<file path="src/rtl/mmio_arb_pkg.sv">
// Shared types for the two-requester MMIO arbiter: FSM states, default
// widths and the latched transaction record.
package mmio_arb_pkg;

  localparam int ADDR_W_DEF = 26;
  localparam int DATA_W_DEF = 32;
  localparam int BE_W_DEF   = DATA_W_DEF / 8;

  typedef enum logic [1:0] {
    ST_IDLE  = 2'd0,
    ST_ISSUE = 2'd1,
    ST_RESP  = 2'd2
  } state_t;

  typedef struct packed {
    logic [ADDR_W_DEF-1:0] addr;
    logic [DATA_W_DEF-1:0] wdata;
    logic [BE_W_DEF-1:0]   byte_we;
    logic                  read_en;
  } txn_t;

  // A transaction is a write whenever any byte lane is enabled.
  function automatic logic txn_is_write(input txn_t t);
    return |t.byte_we;
  endfunction

endpackage

</file>
<file path="src/rtl/mmio_arbiter_if.sv">
// Requester-side and downstream-side signals of the MMIO arbiter.
// The slave modport is the arbiter's view; master is the environment's.
interface mmio_arbiter_if #(
  parameter int ADDR_W = 26,
  parameter int DATA_W = 32
);
  localparam int BE_W = DATA_W / 8;

  logic [1:0]        i_req;
  logic [ADDR_W-1:0] i_addr0;
  logic [ADDR_W-1:0] i_addr1;
  logic [DATA_W-1:0] i_wdata0;
  logic [DATA_W-1:0] i_wdata1;
  logic [BE_W-1:0]   i_byte_we0;
  logic [BE_W-1:0]   i_byte_we1;
  logic              i_read_en0;
  logic              i_read_en1;
  logic [1:0]        o_gnt;
  logic [1:0]        o_rvalid;
  logic [DATA_W-1:0] o_rdata;
  logic [ADDR_W-1:0] o_addr;
  logic [DATA_W-1:0] o_data;
  logic [BE_W-1:0]   o_byte_we;
  logic              o_read_en;
  logic [DATA_W-1:0] i_rdata;

  modport slave (
    input  i_req, i_addr0, i_addr1, i_wdata0, i_wdata1,
           i_byte_we0, i_byte_we1, i_read_en0, i_read_en1, i_rdata,
    output o_gnt, o_rvalid, o_rdata, o_addr, o_data, o_byte_we, o_read_en
  );

  modport master (
    output i_req, i_addr0, i_addr1, i_wdata0, i_wdata1,
           i_byte_we0, i_byte_we1, i_read_en0, i_read_en1, i_rdata,
    input  o_gnt, o_rvalid, o_rdata, o_addr, o_data, o_byte_we, o_read_en
  );
endinterface

</file>
<file path="src/rtl/mmio_arb_pick.sv">
// Combinational winner selection for two requesters.
// MMIO_ARB_ROUND_ROBIN_EN: contention goes to the requester not granted
// last; otherwise requester 0 always wins contention.
module mmio_arb_pick (
  input  logic [1:0] i_req,
`ifdef MMIO_ARB_ROUND_ROBIN_EN
  input  logic       i_last,
`endif
  output logic       o_win
);

  // Select the winning requester index from the request vector.
  always_comb begin
    o_win = 1'b0;
    case (i_req)
      2'b01:   o_win = 1'b0;
      2'b10:   o_win = 1'b1;
`ifdef MMIO_ARB_ROUND_ROBIN_EN
      2'b11:   o_win = ~i_last;
`else
      2'b11:   o_win = 1'b0;
`endif
      default: o_win = 1'b0;
    endcase
  end

endmodule

</file>
<file path="src/rtl/mmio_arbiter.sv">
// Two-requester MMIO arbiter: accept one request, issue a single
// downstream access, and for reads return the data one cycle later.
// Optional MMIO_ARB_ROUND_ROBIN_EN selects round-robin contention.
module mmio_arbiter
  import mmio_arb_pkg::*;
#(
  parameter int ADDR_W = ADDR_W_DEF,
  parameter int DATA_W = DATA_W_DEF
) (
  input  logic            i_clk,
  input  logic            i_rst_n,
  mmio_arbiter_if.slave   bus
);

  localparam int BE_W = DATA_W / 8;

  state_t r_state;
  txn_t   r_txn;
  logic   r_win;
  logic   w_win;
  txn_t   w_txn_sel;

`ifdef MMIO_ARB_ROUND_ROBIN_EN
  // Last-granted requester; reset to 0 so requester 1 wins first contention.
  logic   r_last;

  mmio_arb_pick u_pick (
    .i_req  (bus.i_req),
    .i_last (r_last),
    .o_win  (w_win)
  );

  // Pointer follows every grant.
  always_ff @(posedge i_clk or negedge i_rst_n) begin
    if (!i_rst_n) begin
      r_last <= 1'b0;
    end else if ((r_state == ST_IDLE) && (|bus.i_req)) begin
      r_last <= w_win;
    end else begin
      r_last <= r_last;
    end
  end
`else
  mmio_arb_pick u_pick (
    .i_req  (bus.i_req),
    .o_win  (w_win)
  );
`endif

  // Gather the winning requester's fields into one record.
  always_comb begin
    w_txn_sel = '0;
    if (w_win) begin
      w_txn_sel.addr    = bus.i_addr1;
      w_txn_sel.wdata   = bus.i_wdata1;
      w_txn_sel.byte_we = bus.i_byte_we1;
      w_txn_sel.read_en = bus.i_read_en1;
    end else begin
      w_txn_sel.addr    = bus.i_addr0;
      w_txn_sel.wdata   = bus.i_wdata0;
      w_txn_sel.byte_we = bus.i_byte_we0;
      w_txn_sel.read_en = bus.i_read_en0;
    end
  end

  // Transaction FSM; all outputs are registered pulses, zero by default.
  always_ff @(posedge i_clk or negedge i_rst_n) begin
    if (!i_rst_n) begin
      r_state       <= ST_IDLE;
      r_txn         <= '0;
      r_win         <= 1'b0;
      bus.o_gnt     <= 2'b00;
      bus.o_rvalid  <= 2'b00;
      bus.o_rdata   <= {DATA_W{1'b0}};
      bus.o_addr    <= {ADDR_W{1'b0}};
      bus.o_data    <= {DATA_W{1'b0}};
      bus.o_byte_we <= {BE_W{1'b0}};
      bus.o_read_en <= 1'b0;
    end else begin
      bus.o_gnt     <= 2'b00;
      bus.o_rvalid  <= 2'b00;
      bus.o_addr    <= {ADDR_W{1'b0}};
      bus.o_data    <= {DATA_W{1'b0}};
      bus.o_byte_we <= {BE_W{1'b0}};
      bus.o_read_en <= 1'b0;
      case (r_state)
        ST_IDLE: begin
          if (|bus.i_req) begin
            r_win     <= w_win;
            r_txn     <= w_txn_sel;
            bus.o_gnt <= w_win ? 2'b10 : 2'b01;
            r_state   <= ST_ISSUE;
          end else begin
            r_state   <= ST_IDLE;
          end
        end
        ST_ISSUE: begin
          bus.o_addr    <= r_txn.addr;
          bus.o_data    <= r_txn.wdata;
          bus.o_byte_we <= r_txn.byte_we;
          if (txn_is_write(r_txn)) begin
            // Byte enables win over a simultaneous read strobe.
            bus.o_read_en <= 1'b0;
            r_state       <= ST_IDLE;
          end else begin
            bus.o_read_en <= r_txn.read_en;
            r_state       <= ST_RESP;
          end
        end
        ST_RESP: begin
          bus.o_rdata  <= bus.i_rdata;
          bus.o_rvalid <= r_win ? 2'b10 : 2'b01;
          r_state      <= ST_IDLE;
        end
        default: begin
          r_state <= ST_IDLE;
        end
      endcase
    end
  end

endmodule

</file>
<file path="src/flat_wrapper.sv">
// flat-port wrapper written by rule: the top's interface ports become plain ports
module mmio_arbiter_flat import mmio_arb_pkg::*;
#(
  parameter int ADDR_W = ADDR_W_DEF,
  parameter int DATA_W = DATA_W_DEF
)
  (i_clk, i_rst_n, bus_i_req, bus_i_addr0, bus_i_addr1, bus_i_wdata0, bus_i_wdata1, bus_i_byte_we0, bus_i_byte_we1, bus_i_read_en0, bus_i_read_en1, bus_i_rdata, bus_o_gnt, bus_o_rvalid, bus_o_rdata, bus_o_addr, bus_o_data, bus_o_byte_we, bus_o_read_en);
  mmio_arbiter_if #(.ADDR_W(ADDR_W), .DATA_W(DATA_W)) bus_i ();
  input  logic i_clk;
  input  logic i_rst_n;
  input wire logic [$bits(bus_i.i_req)-1:0] bus_i_req;
  input wire logic [$bits(bus_i.i_addr0)-1:0] bus_i_addr0;
  input wire logic [$bits(bus_i.i_addr1)-1:0] bus_i_addr1;
  input wire logic [$bits(bus_i.i_wdata0)-1:0] bus_i_wdata0;
  input wire logic [$bits(bus_i.i_wdata1)-1:0] bus_i_wdata1;
  input wire logic [$bits(bus_i.i_byte_we0)-1:0] bus_i_byte_we0;
  input wire logic [$bits(bus_i.i_byte_we1)-1:0] bus_i_byte_we1;
  input wire logic [$bits(bus_i.i_read_en0)-1:0] bus_i_read_en0;
  input wire logic [$bits(bus_i.i_read_en1)-1:0] bus_i_read_en1;
  input wire logic [$bits(bus_i.i_rdata)-1:0] bus_i_rdata;
  output wire logic [$bits(bus_i.o_gnt)-1:0] bus_o_gnt;
  output wire logic [$bits(bus_i.o_rvalid)-1:0] bus_o_rvalid;
  output wire logic [$bits(bus_i.o_rdata)-1:0] bus_o_rdata;
  output wire logic [$bits(bus_i.o_addr)-1:0] bus_o_addr;
  output wire logic [$bits(bus_i.o_data)-1:0] bus_o_data;
  output wire logic [$bits(bus_i.o_byte_we)-1:0] bus_o_byte_we;
  output wire logic [$bits(bus_i.o_read_en)-1:0] bus_o_read_en;
  assign bus_i.i_req = bus_i_req;
  assign bus_i.i_addr0 = bus_i_addr0;
  assign bus_i.i_addr1 = bus_i_addr1;
  assign bus_i.i_wdata0 = bus_i_wdata0;
  assign bus_i.i_wdata1 = bus_i_wdata1;
  assign bus_i.i_byte_we0 = bus_i_byte_we0;
  assign bus_i.i_byte_we1 = bus_i_byte_we1;
  assign bus_i.i_read_en0 = bus_i_read_en0;
  assign bus_i.i_read_en1 = bus_i_read_en1;
  assign bus_i.i_rdata = bus_i_rdata;
  assign bus_o_gnt = bus_i.o_gnt;
  assign bus_o_rvalid = bus_i.o_rvalid;
  assign bus_o_rdata = bus_i.o_rdata;
  assign bus_o_addr = bus_i.o_addr;
  assign bus_o_data = bus_i.o_data;
  assign bus_o_byte_we = bus_i.o_byte_we;
  assign bus_o_read_en = bus_i.o_read_en;
  mmio_arbiter #(.ADDR_W(ADDR_W), .DATA_W(DATA_W)) u_core (.i_clk(i_clk), .i_rst_n(i_rst_n), .bus(bus_i));
endmodule
</file>
<file path="config.mk">
export PLATFORM = ihp-sg13g2
export DESIGN_NAME = mmio_arbiter_flat
export DESIGN_NICKNAME = d
export VERILOG_FILES = /design/src/rtl/mmio_arb_pkg.sv /design/src/rtl/mmio_arbiter_if.sv /design/src/rtl/mmio_arb_pick.sv /design/src/rtl/mmio_arbiter.sv /design/src/flat_wrapper.sv
export SDC_FILE = /design/constraint.sdc
export NUM_CORES = 1
export LEC_CHECK = 0
export ABC_CLOCK_PERIOD_IN_PS = 1230
export BUFFER_PORTS_ARGS = -buffer_cell sg13g2_buf_1
export CORE_MARGIN = 20
export CORE_UTILIZATION = 51
export CTS_CLUSTER_SIZE = 4
export DETAILED_ROUTE_END_ITERATION = 6
export PLACE_DENSITY = 0.91
export SETUP_SLACK_MARGIN = 0.2
export SLEW_MARGIN = 0
export SYNTH_ARGS = -nofsm -noshare
export SYNTH_HDL_FRONTEND = slang
export SYNTH_SLANG_ARGS = --single-unit
</file>
<file path="constraint.sdc">
create_clock -name i_clk -period 1.23 [get_ports i_clk]
set_input_delay 0.0615 -clock i_clk [delete_from_list [all_inputs] [get_ports i_clk]]
set_output_delay 0.0615 -clock i_clk [all_outputs]
set_load 0.03 [all_outputs]
</file>
* Yosys cells after proc, flatten, opt, wreduce, memory -nomap -nowiden
Cells that the tools add are included.
** Operators by class
- Add/sub/neg operators :: 0
- $mul :: 0
- Div/mod/pow operators :: 0
- Magnitude comparators :: 0
- Eq/ne operators :: 3
- Shift operators :: 0
- Multiplexer cells :: 15
- Bitwise logic cells :: 0
- Reductions and logical operators :: 4
** Operator list (number)
- two-way mux 63 bit :: 1
- two-way mux 32 bit :: 1
- two-way mux 26 bit :: 1
- two-way mux 2 bit :: 6
- equality test 2 bit (second input constant) :: 2
- two-way mux 1 bit :: 4
- two-way mux 4 bit :: 1
- case mux 2 bit (2 select lines) :: 1
- OR reduction 4 bit :: 1
- equality test 2 x 1 -> 1 bit (second input constant) :: 1
- zero test 2 bit :: 1
- AND reduction 2 bit :: 1
- OR reduction 2 bit :: 1
** Word-level totals
- Register bits after elaboration :: 165
- Bits in latches :: 0
- Memory bits (writable) :: 0
- Bits in read-only memories :: 0
- Output and inout port bits :: 99
- Memories kept :: 0

* Logic depth before layout (Yosys ltp)
Gate-level depths: netlist (run 1).
- Depth after elaboration :: 5
- Mapped depth :: 5

* Modules after synthesis
A second synthesis (run 1) with hierarchy kept.
** Unflattened totals
- Cells, all modules :: 425
- Area total of the unflattened synthesis :: 12399.6 um2
** Modules (own cells, without submodules)
- mmio_arbiter :: instances 1, cells each 424, area an instance 12386.9 um2, sequential area each 8083.2 um2
- mmio_arb_pick :: instances 1, cells each 1, area an instance 12.7 um2, sequential area each 0.0 um2

* Least setup slack after synthesis (run 1)
OpenSTA, ideal clock, no wires.
- Path type :: register to register
- Start point :: register u_core.r_state[1]
- End point :: register u_core.r_txn[10] (netlist bit)
- Data arrival time :: 0.734 ns
- Data required time :: 1.108 ns
- Setup slack :: 0.374 ns
- Cell stages (with the launch flop) :: 6
- Buffers on the path :: 2
- Period minus slack after synthesis :: 0.856 ns
- Cells stage by stage :: dfrbpq_1 > nor2_2 > nor2b_2 > buf_16 > buf_16 > mux2_1
** On the way
- Word-level cells in the longest chain between the ends :: 2
** RTL lines
- start, declared :: line mmio_arbiter.sv:17 : state_t r_state;
- start signal, assigned :: line mmio_arbiter.sv:69 : r_state <= ST_IDLE;
- start signal, assigned :: line mmio_arbiter.sv:92 : r_state <= ST_ISSUE;
- start signal, assigned :: line mmio_arbiter.sv:94 : r_state <= ST_IDLE;
- zero test 2 bit :: line mmio_arbiter.sv:86 : case (r_state)
- AND reduction 2 bit (no source line)
- end signal, assigned :: line mmio_arbiter.sv:90 : r_txn <= w_txn_sel;
- end, declared :: line mmio_arbiter.sv:18 : txn_t r_txn;
No other way between the ends.
A chain may end at the register's enable or synchronous reset.

* Worst setup path in the final report (run 1)
- Start point :: register u_core.r_state[1]
- End point :: register u_core.bus.o_rdata[28] (netlist name)
** On the way
- Word-level cells in the longest chain between the ends :: 1
** RTL lines (line)
- equality test 2 bit :: mmio_arbiter.sv:86
No other way between the ends.

==> results of run 1 <==
[cells by family after synthesis]
group	Yosys count	synth area share
AO/OA/AOI/OAI	1	0.000729
buffers and inverters	25	0.0626
flip-flops	165	0.650
multiplexers	158	0.231
AND/OR/NAND/NOR	76	0.0561
[worst max path at each step]
stage,to,cells after the start,from
CTS,u_core.r_txn[18],6,u_core.r_state[0]
floorplan,u_core.r_txn[10],5,u_core.r_state[1]
global placement,u_core.r_txn[41],6,bus_i_req[0]
detailed placement,u_core.r_txn[56],6,u_core.r_state[0]
finish,u_core.bus.o_rdata[28],5,u_core.r_state[1]
global route,u_core.bus.o_rdata[7],5,u_core.r_state[1]
[power breakdown]
group	switching (mW)	total (mW)	internal [mW]
clock network	1.81	5.68	3.87
registers	0.556	10.2	9.65
logic	2.15	4.03	1.88
[state kept, by name, summed over array words and instances, names as in the netlist]
name,flops
u_core.bus.o_data,32
u_core.r_txn,63
u_core.bus.o_rdata,32
u_core.r_state,2
u_core.bus.o_read_en,1
u_core.r_win,1
u_core.bus.o_addr,26
u_core.bus.o_byte_we,4
u_core.bus.o_gnt,2
u_core.bus.o_rvalid,2
[metal layers]
layer | global-route usage | part of all wire | routed length [um]
Metal5 | 0 | 0.00086 | 28
Metal4 | 0.00849 | 0.045 | 1470
Metal3 | 0.161 | 0.42 | 13600
Metal2 | 0.293 | 0.54 | 17500
[through the flow]
| stage | utilization | setup slack [ns] | hold slack (ns) | instance area (um^2) |
|---|---|---|---|---|
| 4_1_cts | 0.766 | 0.190 | 0.000248 | 18100 |
| 3_3_place_gp | 0.602 | 0.217 | 0.252 | 14200 |
| 6_report | 0.774 | 0.199 | 0.00379 | 18300 |
| 2_1_floorplan | - | 0.374 | 0.158 | 12400 |
| 5_1_grt | 0.774 | 0.176 | 0.00734 | 18300 |
| 3_5_place_dp | 0.602 | 0.00409 | 0.252 | 14200 |
[layout make-up]
type / count / share of cell area
clock inverter: 5 / 0.00149
sequential: 165 / 0.443
clock buffer: 49 / 0.0823
timing repair buffer: 482 / 0.277
multi-input combinational: 235 / 0.196
[worst reg2reg max path, stage by stage, from the launching register on]
cell and delay (ns):
dfrbpq_2 0.19, buf_1 0.08, nor2b_2 0.18, buf_8 0.13, buf_2 0.14, mux2_1 0.19
[layout by cell type (no fill, tap or decap), drive strengths merged]
master,instances
inv,5
and2,66
nor2b,4
dlygate4sd3,143
nor3,1
nand2b,1
dfrbpq,165
nor4,1
buf,388
a21oi,1
mux2,158
nor2,3
[what timing repair did]
item,4_1_cts,5_1_grt
pin swaps,1,1
setup endpoints to repair,69,72
endpoints found under the hold margin,91,3
gates resized for setup,9,15
gates cloned,0,0
setup buffers,2,8
hold buffers,140,3
==> metrics.csv, run 1 <==
stage;metric;value;unit
floorplan;io pins;261;
place;Routability Congestion;0.623;
yosys;mapped cell area;0.0124;mm^2
global_routing;initial antenna violation count;0;
cts;Inserted Clock Buffers;49;
yosys;top cell type's share of synthesized area;0.650;
critical_path;critical setup path kind;reg2reg;
global_routing;first-pass GRT wire length;47400;um
final_layout;Area growth syn-to-layout;46.8;%
route;Post-DRT Antenna Nets;0;
yosys;count of state elements after synthesis;165;
critical_path;Startpoint Class;register;
timing;Max Clk Rate;970;MHz
floorplan;row cnt;40;
place;Post-Place Cells;729;
power;Power Density;1090;mW/mm^2
route;drt first pass iters;4;
power;Pwr Total;19.9;mW
critical_path;Worst R2R Path Depth;5;
final_layout;Multi-input gate area;0.00359;mm^2
timing;Tmin final;1.03;ns
critical_path;worst endpoint required time;1.48;ns
cts;clock latency on the worst-skew pair;0.37;ns
yosys;top cell type by total area after synthesis;dfrbpq_1;
floorplan;Initial Util;0.528;
critical_path;Worst path max stage delay;0.19;ns
flow_run;Max-Cap Viols;0;
route;routed vias;5325;
timing;endpoints failing setup;0;
global_routing;Global Route Usage Sum;0.112;
route;# DRC;0;
hold_path;Hold WC Path Type;in2reg;
timing;Final Hold Viols;0;
yosys;Avg Cell Area, Syn;29.3;um^2
critical_path;critical path's slowest cell;dfrbpq_2;
critical_path;crit path cell chain;buf_1 -> nor2b_2 -> buf_8 -> buf_2 -> mux2_1;
cts;root buf cell;buf_8;
place;IO Port Bufs;260;
timing;clock skew;0.0177;ns
global_routing;vias in the first global route;5600;
power;Max VDD drop;6.76;mV
floorplan;core region area;0.0236;mm^2
final_layout;fin cells;936;
floorplan;die area;0.0385;mm^2
floorplan;Tap Count;0;
critical_path;RR Startpoint;u_core.r_state[1];
yosys;syn_nets;587;
run_status;failing checks;fanout limit;
critical_path;Worst path top cell family by delay;buffers and inverters;
yosys;Post-Syn Instances;425;
timing;Worst slew margin;0.894;
route;routed len/inst;34.9;um
cts;H-tree Lvls;5;
cts;clk sinks;165;
critical_path;crit end category;register;
floorplan;Die Span Y;196;um
yosys;dominant cells by area after synthesis;dfrbpq_1 (65%), mux2_1 (22%), buf_16 (5.1%);
critical_path;WP buf/inv;3;
timing;max-fanout violation count;1;
route;vias per inst;5.69;
yosys;commonest cells in the netlist;dfrbpq_1 (165), mux2_1 (154), and2_1 (66);
run_status;status;finished with violations;
critical_path;Reg-to-Reg End;u_core.bus.o_rdata[28];
timing;Worst Tran Pin Value;0.265;ns
cts;CTS tree;built;
critical_path;CP Max Fanout;8;
timing;period utilization;0.838;
yosys;most frequent cell after synthesis;dfrbpq_1;
critical_path;R2R setup slack;0.20;ns
global_routing;total gr overflow;0;
yosys;ys flop type;dfrbpq_1;
global_routing;largest net degree at the start of global routing;17;
hold_path;Hold Path End;u_core.r_txn[54];
cts;CTS Buffer Depth;3;
cts;clock slew at reported path FFs;0.03;ns
place;DP Wirelength;21000;um
hold_path;hold_sp;bus_i_addr1[17];
final_layout;fraction of layout instances using a drive strength above 1;0.103;
timing;RSZ-0062 raised after global routing;true;
timing;Slew Viols, Final;0;
hold_path;Hold Path Cell Cnt;3;
yosys;Synthesis Warnings;1;
final_layout;antenna cells;0;
timing;final setup TNS;0;ns
route;Initial DRC Count;345;
yosys;distinct cell type count after synthesis;15;
critical_path;CP arrival;1.28;ns
final_layout;FF/Latch Area;0.00809;mm^2
route;Total Wirelength;32600;um
final_layout;filler instances;763;
yosys;register area share after synthesis;0.650;
final_layout;Final #Nets;1095;
power;Static Leakage;544;nW
floorplan;DIE WIDTH;196;um
Power figures use the tool's default switching activity.
==> run 2, diff against run 1 <==
Settings changed: ABC_CLOCK_PERIOD_IN_PS 1230 to 1000.
Clock period 1.23 ns to 1 ns, I/O delays scaled along.
==> metrics.csv, run 2 (synthesized netlist as in run 1, its figures left out) <==
stage;metric;value;unit;change
run_status;status;finished with violations;;unchanged
run_status;failing checks;fanout limit;;unchanged
place;IO Port Bufs;260;;unchanged
global_routing;vias in the first global route;5735;;was 5600
timing;endpoints failing setup;0;;unchanged
critical_path;worst endpoint required time;1.24;ns;was 1.48 ns
floorplan;DIE WIDTH;196;um;unchanged
cts;clk sinks;165;;unchanged
route;vias per inst;5.90;;was 5.69
timing;WHS;0.0224;ns;was 0.00379 ns
floorplan;die area;0.0385;mm^2;unchanged
power;combinational power share;0.223;;was 0.202
cts;CTS Buffer Depth;3;;unchanged
critical_path;CP arrival;1.19;ns;was 1.28 ns
cts;Inserted Clock Buffers;49;;unchanged
floorplan;io pins;261;;unchanged
timing;Max Clk Rate;1060;MHz;was 970 MHz
timing;Worst slew margin;0.908;;was 0.894
place;Post-DP Area;0.0144;mm^2;was 0.0142 mm^2
critical_path;R2R setup slack;0.05;ns;was 0.20 ns
route;Initial DRC Count;374;;was 345
final_layout;max FFs per register;63;;unchanged
floorplan;Die Span Y;196;um;unchanged
place;worst slack, placed;-0.147;ns;was 0.00409 ns
timing;period utilization;0.946;;was 0.838
timing;Final Hold Viols;0;;unchanged
cts;CTS tree;built;;unchanged
floorplan;Tap Count;0;;unchanged
route;routed vias;5649;;was 5325
final_layout;fin util;0.813;;was 0.774
cts;H-tree Lvls;5;;unchanged
critical_path;CP Max Fanout;8;;unchanged
power;Power Density;1320;mW/mm^2;was 1090 mW/mm^2
final_layout;antenna cells;0;;unchanged
global_routing;Global Route Usage Sum;0.119;;was 0.112
route;drt first pass iters;4;;unchanged
timing;min setup slack post-route;0.0539;ns;was 0.199 ns
power;Sw Ratio;0.228;;was 0.227
route;routed len/inst;37.5;um;was 34.9 um
global_routing;initial antenna violation count;0;;unchanged
final_layout;commonest non-fill, non-tap cell in the layout;buf_1;;unchanged
power;Max VDD drop;15.5;mV;was 6.76 mV
power;Clk pwr share;0.277;;was 0.285
power;Psw;5.76;mW;was 4.52 mW
final_layout;largest register by flop count;u_core.r_txn;;unchanged
global_routing;total gr overflow;0;;unchanged
hold_path;Hold WC Path Type;in2reg;;unchanged
floorplan;row cnt;40;;unchanged
critical_path;Reg-to-Reg End;u_core.r_txn[11];;was u_core.bus.o_rdata[28]
critical_path;crit end category;register;;unchanged
place;Routability Congestion;0.592;;was 0.623
final_layout;fin cells;958;;was 936
final_layout;biggest regs;u_core.r_txn (63), u_core.bus.o_data (32), u_core.bus.o_rdata (32);;unchanged
final_layout;Area growth syn-to-layout;54.1;%;was 46.8%
final_layout;Final #Nets;1117;;was 1095
power;Pwr Total;25.2;mW;was 19.9 mW
place;Post-Place Cells;738;;was 729
global_routing;first-pass GRT wire length;50000;um;was 47400 um
route;Total Wirelength;36000;um;was 32600 um
critical_path;Startpoint Class;register;;unchanged
cts;clock slew at reported path FFs;0.03;ns;about the same
critical_path;Worst R2R Path Depth;6;;was 5
cts;clock latency on the worst-skew pair;0.36;ns;was 0.37 ns
final_layout;most frequent cells in the layout;buf_1 (264), dfrbpq_1 (163), dlygate4sd3_1 (156);;was buf_1 (302), dfrbpq_1 (163), mux2_1 (154)
critical_path;critical setup path kind;reg2reg;;unchanged
timing;RSZ-0062 raised after global routing;true;;unchanged
timing;Slew Viols, Final;0;;unchanged
timing;Tmin final;0.946;ns;was 1.03 ns
place;DP Wirelength;20200;um;was 21000 um
cts;root buf cell;buf_8;;unchanged
timing;final setup TNS;0;ns;unchanged
final_layout;fraction of layout instances using a drive strength above 1;0.150;;was 0.103
global_routing;largest net degree at the start of global routing;17;;unchanged
critical_path;CP Capture Point;u_core.r_txn[11];;was u_core.bus.o_rdata[28]
power;Internal;19.5;mW;was 15.4 mW
floorplan;core region area;0.0236;mm^2;unchanged
critical_path;RR Startpoint;u_core.r_state[1];;unchanged
power;Static Leakage;522;nW;was 544 nW
final_layout;filler instances;657;;was 763
final_layout;Post-Layout Inst Area;0.0192;mm^2;was 0.0183 mm^2
critical_path;CP startpoint;u_core.r_state[1];;unchanged
power;sequential power share;0.500;;was 0.513
flow_run;Max-Cap Viols;0;;unchanged
route;# DRC;0;;unchanged
timing;Worst Tran Pin Value;0.230;ns;was 0.265 ns
timing;max-fanout violation count;1;;unchanged
timing;clock skew;0.00769;ns;was 0.0177 ns
floorplan;Initial Util;0.528;;unchanged
route;Post-DRT Antenna Nets;0;;unchanged
## run 2: how the worst min path moves through the flow
stage	from	end	slack (ns)	depth (start not counted)
after floorplan	i_rst_n	u_core.bus.o_addr[0]	0.15	0
after global placement	bus_i_rdata[19]	u_core.bus.o_rdata[19]	0.24	2
after detailed placement	bus_i_rdata[14]	u_core.bus.o_rdata[14]	0.24	2
after CTS	bus_i_wdata0[9]	u_core.r_txn[14]	-0.04	3
after global routing	bus_i_wdata1[16]	u_core.r_txn[21]	0.01	3
final	bus_i_wdata0[18]	u_core.r_txn[23]	0.02	3
## run 2: routing by layer
layer	up-vias	GRT usage	wire (um)
Metal1	2676	-	-
Metal2	2749	0.335	20600
Metal3	224	0.151	13100
Metal4	0	0.0112	2210
Metal5	-	0	0
## run 2: power groups by stage
stage | registers (mW) | logic (mW) | clock network (mW)
after floorplan | 13.6 | 1.98 | 0
after global placement | 12.5 | 4.26 | 0
after detailed placement | 12.6 | 4.37 | 0
after CTS | 12.5 | 5.14 | 6.94
after global routing | 12.8 | 5.91 | 7.32
final | 12.6 | 5.62 | 6.99
## run 2: cell type report
| cell class | instances | area, um^2 | area share |
|---|---|---|---|
| multi-input cells | 235 | 3590 | 0.187 |
| repair buffers | 504 | 5960 | 0.311 |
| clock inverters | 5 | 27.2 | 0.00142 |
| clock buffers | 49 | 1500 | 0.0785 |
| flip-flops and latches | 165 | 8090 | 0.422 |
## run 2: repair_timing
action                                  CTS  global route
setup buffers                             6             4
endpoints found under the hold margin    96             1
endpoints found under the setup margin  153           186
gates resized for setup                  40            49
pin swaps                                 2             1
gates cloned                              0             0
hold buffers                            155             1
## run 2: worst max-delay path, cell delays in order, from the launching register on
cell and delay, ns:
dfrbpq_2 0.19, nor2_2 0.06, nor2b_2 0.15, buf_8 0.12, buf_16 0.07, buf_16 0.07
mux2_1 0.16
==> run 3, diff against run 2 <==
Settings changed: CORE_UTILIZATION 51 to 35, GPL_TIMING_DRIVEN set to 0, PLACE_DENSITY 0.91 to 0.69.
==> metrics.csv, run 3 (synthesized netlist as in run 1, its figures left out) <==
stage;metric;value;unit;change
run_status;status;finished with violations;;unchanged
run_status;failing checks;fanout limit, setup timing;;was fanout limit
critical_path;Worst path max stage delay;0.19;ns;about the same
critical_path;crit path cell chain;nor2_2 -> buf_1 -> buf_1 -> buf_1 -> buf_1 -> buf_1 -> buf_1 -> buf_1 -> buf_1 -> a21oi_1 -> nor2_1;;was nor2_2 -> nor2b_2 -> buf_8 -> buf_16 -> buf_16 -> mux2_1
global_routing;first-pass GRT wire length;46900;um;was 50000 um
floorplan;Tap Count;0;;unchanged
timing;Final Hold Viols;0;;unchanged
route;# DRC;0;;unchanged
place;Routability Congestion;0.596;;was 0.592
critical_path;Startpoint Class;register;;unchanged
place;Post-Place Cells;738;;unchanged
floorplan;row cnt;49;;was 40
floorplan;io pins;261;;unchanged
final_layout;Area growth syn-to-layout;66.0;%;was 54.1%
timing;endpoints failing setup;9;;was 0
final_layout;fin cells;988;;was 958
critical_path;crit end category;register;;unchanged
flow_run;Max-Cap Viols;0;;unchanged
cts;Inserted Clock Buffers;49;;unchanged
final_layout;antenna cells;0;;unchanged
route;vias per inst;5.37;;was 5.90
route;Post-DRT Antenna Nets;0;;unchanged
timing;Worst Tran Pin Value;0.258;ns;was 0.230 ns
timing;min setup slack post-route;-0.0122;ns;was 0.0539 ns
floorplan;Die Span Y;229;um;was 196 um
critical_path;RR Startpoint;u_core.r_state[0];;was u_core.r_state[1]
final_layout;fraction of layout instances using a drive strength above 1;0.191;;was 0.150
global_routing;total gr overflow;0;;unchanged
power;Static Leakage;1160;nW;was 522 nW
critical_path;critical path's slowest cell;dfrbpq_2;;unchanged
cts;root buf cell;buf_8;;unchanged
global_routing;Global Route Usage Sum;0.0820;;was 0.119
power;Pwr Total;26.0;mW;was 25.2 mW
cts;clock slew at reported path FFs;0.03;ns;about the same
route;drt first pass iters;4;;unchanged
route;Initial DRC Count;226;;was 374
place;DP Wirelength;21100;um;was 20200 um
route;Total Wirelength;32600;um;was 36000 um
hold_path;hold_sp;bus_i_req[1];;was bus_i_wdata0[18]
floorplan;core region area;0.0349;mm^2;was 0.0236 mm^2
route;routed vias;5301;;was 5649
global_routing;vias in the first global route;5739;;was 5735
hold_path;Hold WC Path Type;in2reg;;unchanged
timing;RSZ-0062 raised after global routing;true;;unchanged
final_layout;largest register by flop count;u_core.r_txn;;unchanged
place;worst slack, placed;-0.795;ns;was -0.147 ns
critical_path;CP startpoint;u_core.r_state[0];;was u_core.r_state[1]
timing;Worst slew margin;0.897;;was 0.908
timing;period utilization;1.01;;was 0.946
floorplan;die area;0.0522;mm^2;was 0.0385 mm^2
final_layout;biggest regs;u_core.r_txn (63), u_core.bus.o_data (32), u_core.bus.o_rdata (32);;unchanged
timing;max-fanout violation count;1;;unchanged
critical_path;cell mode on critical path;buf_1;;was buf_16
critical_path;worst endpoint required time;1.25;ns;was 1.24 ns
final_layout;Final #Nets;1146;;was 1117
cts;CTS Buffer Depth;3;;unchanged
floorplan;DIE WIDTH;229;um;was 196 um
final_layout;commonest non-fill, non-tap cell in the layout;buf_1;;unchanged
final_layout;filler instances;1536;;was 657
cts;clk sinks;165;;unchanged
cts;CTS tree;built;;unchanged
power;Max VDD drop;15.9;mV;was 15.5 mV
global_routing;largest net degree at the start of global routing;17;;unchanged
route;routed len/inst;33.0;um;was 37.5 um
critical_path;critical setup path kind;reg2reg;;unchanged
timing;clock skew;0.00848;ns;was 0.00769 ns
global_routing;initial antenna violation count;0;;unchanged
critical_path;CP arrival;1.26;ns;was 1.19 ns
floorplan;Initial Util;0.357;;was 0.528
timing;Max Clk Rate;988;MHz;was 1060 MHz
place;IO Port Bufs;260;;unchanged
cts;H-tree Lvls;5;;unchanged
power;Power Density;1260;mW/mm^2;was 1320 mW/mm^2
final_layout;max FFs per register;63;;unchanged
cts;clock latency on the worst-skew pair;0.37;ns;was 0.36 ns
timing;WHS;0.156;ns;was 0.0224 ns
critical_path;CP Max Fanout;3;;was 8
timing;Tmin final;1.01;ns;was 0.946 ns
final_layout;most frequent cells in the layout;buf_1 (244), dfrbpq_1 (163), dlygate4sd3_1 (160);;was buf_1 (264), dfrbpq_1 (163), dlygate4sd3_1 (156)
timing;Slew Viols, Final;0;;unchanged
run 3: final timing paths:
check | end | cells after the start | slack [ns]
min in group asynchronous | u_core.r_txn[22] | 3 | 0.26
max | u_core.r_win | 11 | -0.01
max in group asynchronous | u_core.r_txn[44] | 5 | 0.29
max reg2reg | u_core.r_win | 11 | -0.01
min reg2reg | u_core.bus.o_addr[0] | 1 | 0.27
min | u_core.r_txn[4] | 5 | 0.16
run 3: final cells by class:
class                           count  area, um^2  area share
Multi-Input combinational cell    235        3590       0.174
Buffer                             25        1080      0.0521
Clock buffer                       50        1510      0.0732
Clock inverter                      5        27.2     0.00132
Timing Repair Buffer              508        6370       0.308
Sequential cell                   165        8090       0.391
run 3: where the power goes:
| group | total [mW] | switching, mW | internal (mW) |
|---|---|---|---|
| logic | 6.63 | 2.83 | 3.80 |
| clock network | 6.93 | 2.16 | 4.77 |
| registers | 12.5 | 0.604 | 11.9 |
| total | 26.0 | 5.59 | 20.4 |
run 3: routing by layer:
layer | up-vias | track usage | wire, um
Metal5 | - | 0 | 0
Metal4 | 0 | 0.00288 | 939
Metal3 | 105 | 0.124 | 13800
Metal2 | 2466 | 0.212 | 17800
Metal1 | 2730 | - | -
run 3: worst max-delay path: cells and delay by family, from the launching register on:
family                 cells  cell delay (ns)
flip-flops                 1             0.19
buffers and inverters      8             0.52
AND/OR/NAND/NOR            2             0.13
AO/OA/AOI/OAI              1             0.06
run 3: metrics by stage:
stage	utilization	area [um^2]	TNS (ns)
after CTS	0.585	20400	-0.311
final	0.593	20700	-0.0334
after floorplan	-	12500	0
after global routing	0.593	20700	-3.49
after global placement	0.411	14300	-508.65
after detailed placement	0.422	14700	-66.27
run 3: what timing repair did:
| action | CTS | global route |
|---|---|---|
| pin swaps | 3 | 1 |
| setup buffers | 31 | 4 |
| endpoints found under the setup margin | 190 | 259 |
| endpoints found under the hold margin | 97 | 1 |
| hold buffers | 158 | 2 |
| gates resized for setup | 113 | 77 |
